[config.mk]
export PLATFORM = asap7
export DESIGN_NAME = vga_scan_out
export DESIGN_NICKNAME = d
export VERILOG_FILES = /design/src/rtl/vga_scan_out.sv
export SDC_FILE = /design/constraint.sdc
export NUM_CORES = 1
export LEC_CHECK = 0
export BUFFER_PORTS_ARGS = -buffer_cell BUFx2_ASAP7_75t_R
export CAP_MARGIN = 10
export CORE_ASPECT_RATIO = 1.5
export CORE_MARGIN = 1.2
export CORE_UTILIZATION = 55
export CORNER = TC
export CTS_BUF_LIST = BUFx4_ASAP7_75t_R
export CTS_CLUSTER_DIAMETER = 20
export DETAILED_ROUTE_END_ITERATION = 16
export GPL_TIMING_DRIVEN = 0
export PLACE_DENSITY = 0.84
export SYNTH_ARGS = -nofsm -noshare
export SYNTH_HDL_FRONTEND = slang
export SYNTH_SLANG_ARGS = --single-unit
[constraint.sdc]
# times in ps, capacitances in fF
create_clock -name clk -period 380 [get_ports clk]
set_clock_uncertainty 5 [all_clocks]
set_input_delay 19 -clock clk [delete_from_list [all_inputs] [get_ports clk]]
set_output_delay 19 -clock clk [all_outputs]
set_load 0.5 [all_outputs]
[src/rtl/vga_scan_out.sv]
// 640x480@60 VGA scan-out: pixel divider, h/v counters, one-pixel output stage, frame tick.
// Optional colour-bar generator guarded by VGA_TEST_PATTERN_EN (adds pattern_sel input).
module vga_scan_out #(
    parameter int CLK_DIV  = 4,
    parameter int H_ACTIVE = 640,
    parameter int H_FP     = 16,
    parameter int H_SYNC   = 96,
    parameter int H_BP     = 48,
    parameter int V_ACTIVE = 480,
    parameter int V_FP     = 10,
    parameter int V_SYNC   = 2,
    parameter int V_BP     = 33
) (
    input  logic        clk,
    input  logic        reset_n,
`ifdef VGA_TEST_PATTERN_EN
    input  logic        pattern_sel,
`endif
    input  logic [11:0] rgb_in,
    output logic [9:0]  pixel_x,
    output logic [9:0]  pixel_y,
    output logic        video_on,
    output logic        pixel_tick,
    output logic        frame_tick,
    output logic        hsync,
    output logic        vsync,
    output logic [11:0] vga_rgb
);
    localparam int H_TOTAL  = H_ACTIVE + H_FP + H_SYNC + H_BP;
    localparam int V_TOTAL  = V_ACTIVE + V_FP + V_SYNC + V_BP;
    localparam int HS_START = H_ACTIVE + H_FP;
    localparam int HS_END   = HS_START + H_SYNC - 1;
    localparam int VS_START = V_ACTIVE + V_FP;
    localparam int VS_END   = VS_START + V_SYNC - 1;
    localparam int DIV_W    = (CLK_DIV > 1) ? $clog2(CLK_DIV) : 1;

    typedef struct packed {
        logic        hs;
        logic        vs;
        logic [11:0] rgb;
    } out_t;

    logic [DIV_W-1:0] div_cnt;
    logic [9:0]       h_cnt;
    logic [9:0]       v_cnt;
    logic             h_last;
    logic             v_last;
    logic             hs_act;
    logic             vs_act;
    logic [11:0]      src_rgb;
    out_t             out_nxt;
    out_t             out_q;

    assign pixel_tick = (div_cnt == DIV_W'(CLK_DIV - 1));
    assign h_last     = (h_cnt == 10'(H_TOTAL - 1));
    assign v_last     = (v_cnt == 10'(V_TOTAL - 1));
    assign video_on   = (h_cnt < 10'(H_ACTIVE)) && (v_cnt < 10'(V_ACTIVE));
    assign hs_act     = (h_cnt >= 10'(HS_START)) && (h_cnt <= 10'(HS_END));
    assign vs_act     = (v_cnt >= 10'(VS_START)) && (v_cnt <= 10'(VS_END));
    assign pixel_x    = h_cnt;
    assign pixel_y    = v_cnt;

`ifdef VGA_TEST_PATTERN_EN
    logic [11:0] bar_rgb;

    // 128-pixel bars: index is just the top three bits of x, no divider needed.
    always_comb begin
        bar_rgb = 12'h000;
        case (h_cnt[9:7])
            3'd0:    bar_rgb = 12'hFFF;
            3'd1:    bar_rgb = 12'hFF0;
            3'd2:    bar_rgb = 12'h0FF;
            3'd3:    bar_rgb = 12'h0F0;
            3'd4:    bar_rgb = 12'hF0F;
            3'd5:    bar_rgb = 12'hF00;
            3'd6:    bar_rgb = 12'h00F;
            default: bar_rgb = 12'h000;
        endcase
    end

    assign src_rgb = pattern_sel ? bar_rgb : rgb_in;
`else
    assign src_rgb = rgb_in;
`endif

    always_comb begin
        out_nxt.hs  = !hs_act;
        out_nxt.vs  = !vs_act;
        out_nxt.rgb = video_on ? src_rgb : 12'h000;
    end

    always_ff @(posedge clk or negedge reset_n) begin
        if (!reset_n) begin
            div_cnt <= '0;
        end else if (pixel_tick) begin
            div_cnt <= '0;
        end else begin
            div_cnt <= div_cnt + DIV_W'(1);
        end
    end

    always_ff @(posedge clk or negedge reset_n) begin
        if (!reset_n) begin
            h_cnt <= '0;
            v_cnt <= '0;
        end else if (pixel_tick) begin
            if (h_last) begin
                h_cnt <= '0;
                v_cnt <= v_last ? 10'd0 : v_cnt + 10'd1;
            end else begin
                h_cnt <= h_cnt + 10'd1;
            end
        end
    end

    // Sync and colour share one register so they stay aligned, one pixel behind the counters.
    always_ff @(posedge clk or negedge reset_n) begin
        if (!reset_n) begin
            out_q <= '{hs: 1'b1, vs: 1'b1, rgb: 12'h000};
        end else if (pixel_tick) begin
            out_q <= out_nxt;
        end
    end

    always_ff @(posedge clk or negedge reset_n) begin
        if (!reset_n) begin
            frame_tick <= 1'b0;
        end else begin
            frame_tick <= pixel_tick && h_last && v_last;
        end
    end

    assign hsync   = out_q.hs;
    assign vsync   = out_q.vs;
    assign vga_rgb = out_q.rgb;
endmodule

Word level (Yosys, flattened, before mapping) --
Index checks and enable logic that the tools add are counted.
Storage, ports and cells: word-level logic and storage cells 31, output and inout port bits 37, bits in registers 37
Operators by class: equality and inequality tests 3, add/sub/neg operators 3, muxes and demuxes 4, reductions and logical operators 8, order comparisons 6
Operators by type and width (number):
- 10-bit by 1-bit adder with 10-bit output, second input constant | 2
- 10-bit equality test, second input constant | 2
- 10-bit two-way mux | 2
- 12-bit two-way mux | 1
- 10-bit >= comparator, second input constant | 1
- 10-bit by 9-bit >= comparator with 1-bit output, second input constant | 1
- 10-bit less-or-equal comparator, second input constant | 1
- 10-bit by 9-bit less-or-equal comparator with 1-bit output, second input constant | 1
- 10-bit < comparator, second input constant | 1
- 10-bit by 9-bit < comparator with 1-bit output, second input constant | 1
- 1-bit logical AND | 5
- 2-bit by 1-bit adder with 2-bit output, second input constant | 1
- 2-bit equality test, second input constant | 1
- 1-bit logical NOT | 2
- 2-bit two-way mux | 1
- 2-bit AND reduction | 1

Depth between registers and ports, before layout --
depth after elaboration 3, mapped depth 6, mapped depth without buffers 5

Worst setup path after synthesis --
Ideal clock, no wire load.
kind reg-to-reg, from register div_cnt[1], to register h_cnt[9], in the netlist pixel_x[9], setup time 8.6 ps, data required time 366.4 ps, path buffers 0, cell stages (with the launch flop) 6, arrival 275.2 ps, slack 91.2 ps, path through DFFASRHQNx1 > OR5x2 > OR3x1 > OR5x1 > AND3x1 > AO21x2
Between the ends: word-level cells in the longest chain between the ends 1
RTL lines:
- from (decl) | line 43 | logic [DIV_W-1:0] div_cnt;
- from (signal assigned) | line 98 | div_cnt <= div_cnt + DIV_W'(1);
- 2-bit equality test | line 54 | assign pixel_tick = (div_cnt == DIV_W'(CLK_DIV - 1));
- to (signal assigned) | line 111 | h_cnt <= h_cnt + 10'd1;
- to (decl) | line 44 | logic [9:0] h_cnt;
Every way passes these cells. A chain may end at the register's enable or synchronous reset.

Worst setup path in the final report --
from register div_cnt[1], to register v_cnt[7], in the netlist pixel_y[7]
Between the ends: word-level cells in the longest chain between the ends 2
RTL lines:
- 2-bit equality test | line 54
- 2-bit AND reduction (no line)
- to (signal assigned) | line 109 | v_cnt <= v_last ? 10'd0 : v_cnt + 10'd1;
- to (decl) | line 45 | logic [9:0] v_cnt;
Every way passes these cells.

==> impl_results.rst <==
.. list-table::
   :header-rows: 1

   * - Metric
     - Value
   * - Clock network fraction of design power
     - 40.3%
   * - Via count of the first global-routing pass
     - 1913
   * - Portion of the post-synthesis area used by sequential elements
     - 54.5%
   * - Reg-to-reg critical path startpoint
     - div_cnt[1]
   * - Asr flop ratio synth
     - 100%
   * - Cell Chain, Critical Path
     - OR5x2 -> NOR3x2 -> NAND2x2 -> OR4x1 -> XNOR2x2
   * - Area inside the core boundary
     - 44.6 um^2
   * - Worst min path class
     - primary input to flip-flop
   * - Clock sink count
     - 37
   * - CTS buffer count
     - 5
   * - Total detailed-routing wirelength
     - 553 um
   * - Placed cell areas
     - 32.7 um^2
   * - Ratio of final minimum period to clock period
     - 81.0%
   * - Type of the setup path with the least slack
     - flip-flop to flip-flop
   * - Max-slew violation total from the final report
     - 0
   * - Longest Clk Path Bufs
     - 2
   * - # H-tree levels
     - 2
   * - X dimension of the die
     - 7.98 um
   * - Max transition margin
     - 48.9%
   * - Die height
     - 10.8 um
   * - Filler cells
     - 207
   * - Mean Syn Cell Area
     - 0.155 um^2
   * - Clock-pin slew on the worst setup and hold paths
     - 23 ps
   * - Fmax achieved
     - 3250 MHz
   * - Sw frac
     - 30.1%
   * - Worst Setup Start Kind
     - flip-flop
   * - Number of routed nets with antenna violations
     - 0
   * - Setup Buffers After CTS
     - 0
   * - Post-route setup TNS
     - 0 ps
   * - Arr. time, crit path
     - 342 ps
   * - Slowest cell delay on critical path
     - 75 ps
   * - Actual slew at the worst max-slew pin
     - 164 ps
   * - Static leakage
     - 26.1 nW
   * - Number of max-cap violations
     - 0
   * - Area of all placed cells without fillers
     - 35.3 um^2
   * - Number of storage elements in the synthesis netlist
     - 37
   * - Post-DP HPWL
     - 368 um
   * - Post-synthesis to final-layout area growth
     - 37.1%
   * - Combinational power share
     - 10.6%
   * - Clock Root Buffer
     - BUFx4
   * - Global-route wire length before repair
     - 899 um
   * - Power density normalized to cell area
     - 4540 nW/um^2
   * - Die outline area
     - 86.0 um^2
   * - Overall overflow remaining after global route
     - 0
   * - Net load switching power
     - 0.0000482 W
   * - Final nets
     - 299
   * - Antenna diode count
     - 0
   * - Starting density of the core
     - 57.6%
   * - Remaining DRCs
     - 0
   * - Portion of total power attributed to sequential cells
     - 49.1%
   * - Origin of the worst min-delay path
     - rgb_in[4]
   * - Pin count of the biggest net entering global routing
     - 38
   * - Fraction of layout cells with a size suffix above 1
     - 39.9%
   * - I/O pin count
     - 51
   * - Standard-cell row count
     - 30
   * - Area of the mapped netlist
     - 25.7 um^2
   * - Max IR drop VDD
     - 3.72 mV
   * - Via count of the routed design
     - 1969
   * - First-pass iteration count of the detailed router
     - 2
   * - Critical path endpoint category
     - flip-flop
   * - Number of hold-slack violations in the final timing report
     - 0
   * - Instance count of the mapped netlist
     - 166
   * - Yosys synthesis warning count
     - 1
   * - Distinct cell type count after synthesis
     - 27
   * - Most used flip-flop cell after synthesis
     - DFFASRHQNx1
   * - Routed wirelength normalized by instance count
     - 1.60 um
   * - TritonCTS clock tree
     - done
   * - Global-route usage over all layers
     - 8.17%
   * - Routability-driven placement congestion ratio
     - 0.461
   * - Insertion delay of the later-clocked pin in the worst-skew pair
     - 56 ps
   * - Number of buffers added on ports
     - 50
   * - Slowest cell on crit path
     - OR5x2
   * - Initial detailed-routing violation count
     - 44
   * - Crit path max fanout
     - 9
   * - Required time reported for the critical path endpoint
     - 414 ps
   * - Total of endpoints with negative setup slack in the final report
     - 0
   * - Cell internal power dissipation
     - 0.000112 W
   * - Unrepaired setup endpoints after global routing
     - false
   * - Timing startpoint of the critical path
     - div_cnt[1]
   * - Via-per-instance ratio
     - 5.69
   * - Final Critical Period
     - 308 ps
   * - Outcome
     - finished, final reports clean
[cells in the mapped netlist, types with 2 or more instances]
cell type    number  share of area [%]
INVx1            41                7.0
DFFASRHQNx1      37                 55
AO22x1           12                6.1
XNOR2x2           9                5.6
AND2x2            7                2.4
OR3x1             7                2.4
AND3x1            6                2.0
OAI21x1           5                2.3
OR4x1             5                2.0
OR5x1             5                2.3
AND4x1            4                1.6
BUFx2             4                1.1
NOR2x1            4                1.4
OA21x2            3                1.2
AO21x1            2               0.68
NAND2x1           2               0.68
OR2x2             2               0.68
XNOR2x1           2                1.4
[cell type report]
cell class | instances | area, um^2 | share of cell area, %
Clock buffer | 5 | 0.510 | 1.45
Tap cell | 60 | 1.75 | 4.96
Sequential cell | 37 | 14.0 | 39.8
Timing Repair Buffer | 76 | 5.54 | 15.7
Inverter | 41 | 1.79 | 5.08
Clock inverter | 3 | 0.175 | 0.496
Buffer | 4 | 0.292 | 0.827
Tie cell | 37 | 1.62 | 4.59
Multi-Input combinational cell | 83 | 9.56 | 27.1
[final timing paths]
path | depth (start not counted) | end | slack (ps)
worst max-delay path | 5 | pixel_y[7] | 72
worst min-delay path | 4 | vga_rgb[4] | 10
worst max register to register | 5 | pixel_y[7] | 72
worst min register to register | 0 | div_cnt[0] | 55
max in group asynchronous | 3 | hsync | 278
min in group asynchronous | 3 | pixel_x[8] | 13
[logic make-up after synthesis]
group,after synthesis,share of synthesized area (%)
and+or+nand+nor,46,18.0
xor gates and xnor gates,12,7.60
other,1,0.170
AOI/OAI and AO/OA,25,11.6
DFF,37,54.5
buffers and inverters,45,8.11
[power by group through the flow]
stage | Clock (W) | Combinational, W | Sequential (W)
floorplan | 0 | 0.00000511 | 0.0000807
global placement | 0 | 0.0000118 | 0.0000808
detailed placement | 0 | 0.0000119 | 0.0000808
CTS | 0.0000644 | 0.0000163 | 0.0000785
global route | 0.0000688 | 0.0000181 | 0.0000786
finish | 0.0000645 | 0.0000170 | 0.0000785
[metal layers]
| layer | vias to the layer above | track usage, % | routed length [um] |
|---|---|---|---|
| M7 | - | 0 | 0 |
| M6 | 0 | 0 | 0 |
| M2 | 1071 | 15.2 | 167 |
| M5 | 0 | 3.54 | 38 |
| M3 | 124 | 17.7 | 297 |
| M4 | 35 | 3.34 | 51 |
| M1 | 739 | - | - |
[registers in the layout, indices dropped and copies added (netlist names)]
| register | count |
|---|---|
| hsync | 1 |
| vsync | 1 |
| vga_rgb | 12 |
| pixel_x | 10 |
| frame_tick | 1 |
| pixel_y | 10 |
| div_cnt | 2 |
[critical path, delay by kind of cell (launching register included)]
| family | cells | cell delay (ps) |
|---|---|---|
| xor+xnor | 1 | 30 |
| simple gates | 4 | 178 |
| flops | 1 | 74 |
[cells in the final DEF, fill, tap and decap left out, drive strengths merged]
cell and n:
BUF 85, INV 44, DFFASRHQN 37, TIEHI 37
AO22 12, XNOR2 11, AND2 7, OR3 7
AND3 6, OR5 6, OR4 5, OAI21 5
NOR2 4, AND4 4, OA21 3, AO21 3
NAND2 3, OR2 2, NOR3 1, XOR2 1
AND5 1, AO32 1, AOI21 1
[metrics by stage]
step	std cells	hold WS (ps)	utilization [%]	worst slack [ps]	total power, W
finish	346	9.76	79.1	72.1	0.000160
global route	346	7.07	79.1	66.0	0.000166
CTS	345	0.299	78.9	74.5	0.000159
detailed placement	312	37.5	73.3	76.4	0.0000927
global placement	312	37.3	73.3	77.3	0.0000926
floorplan	202	-12.7	-	91.2	0.0000858
[repair_timing]
| item | in CTS | in global routing |
|---|---|---|
| hold buffers | 25 | 1 |
| setup endpoints to repair | 0 | 0 |
| endpoints found under the hold margin | 47 | 6 |
| gates resized for setup | 0 | 0 |
Power figures use the tool's default switching activity.
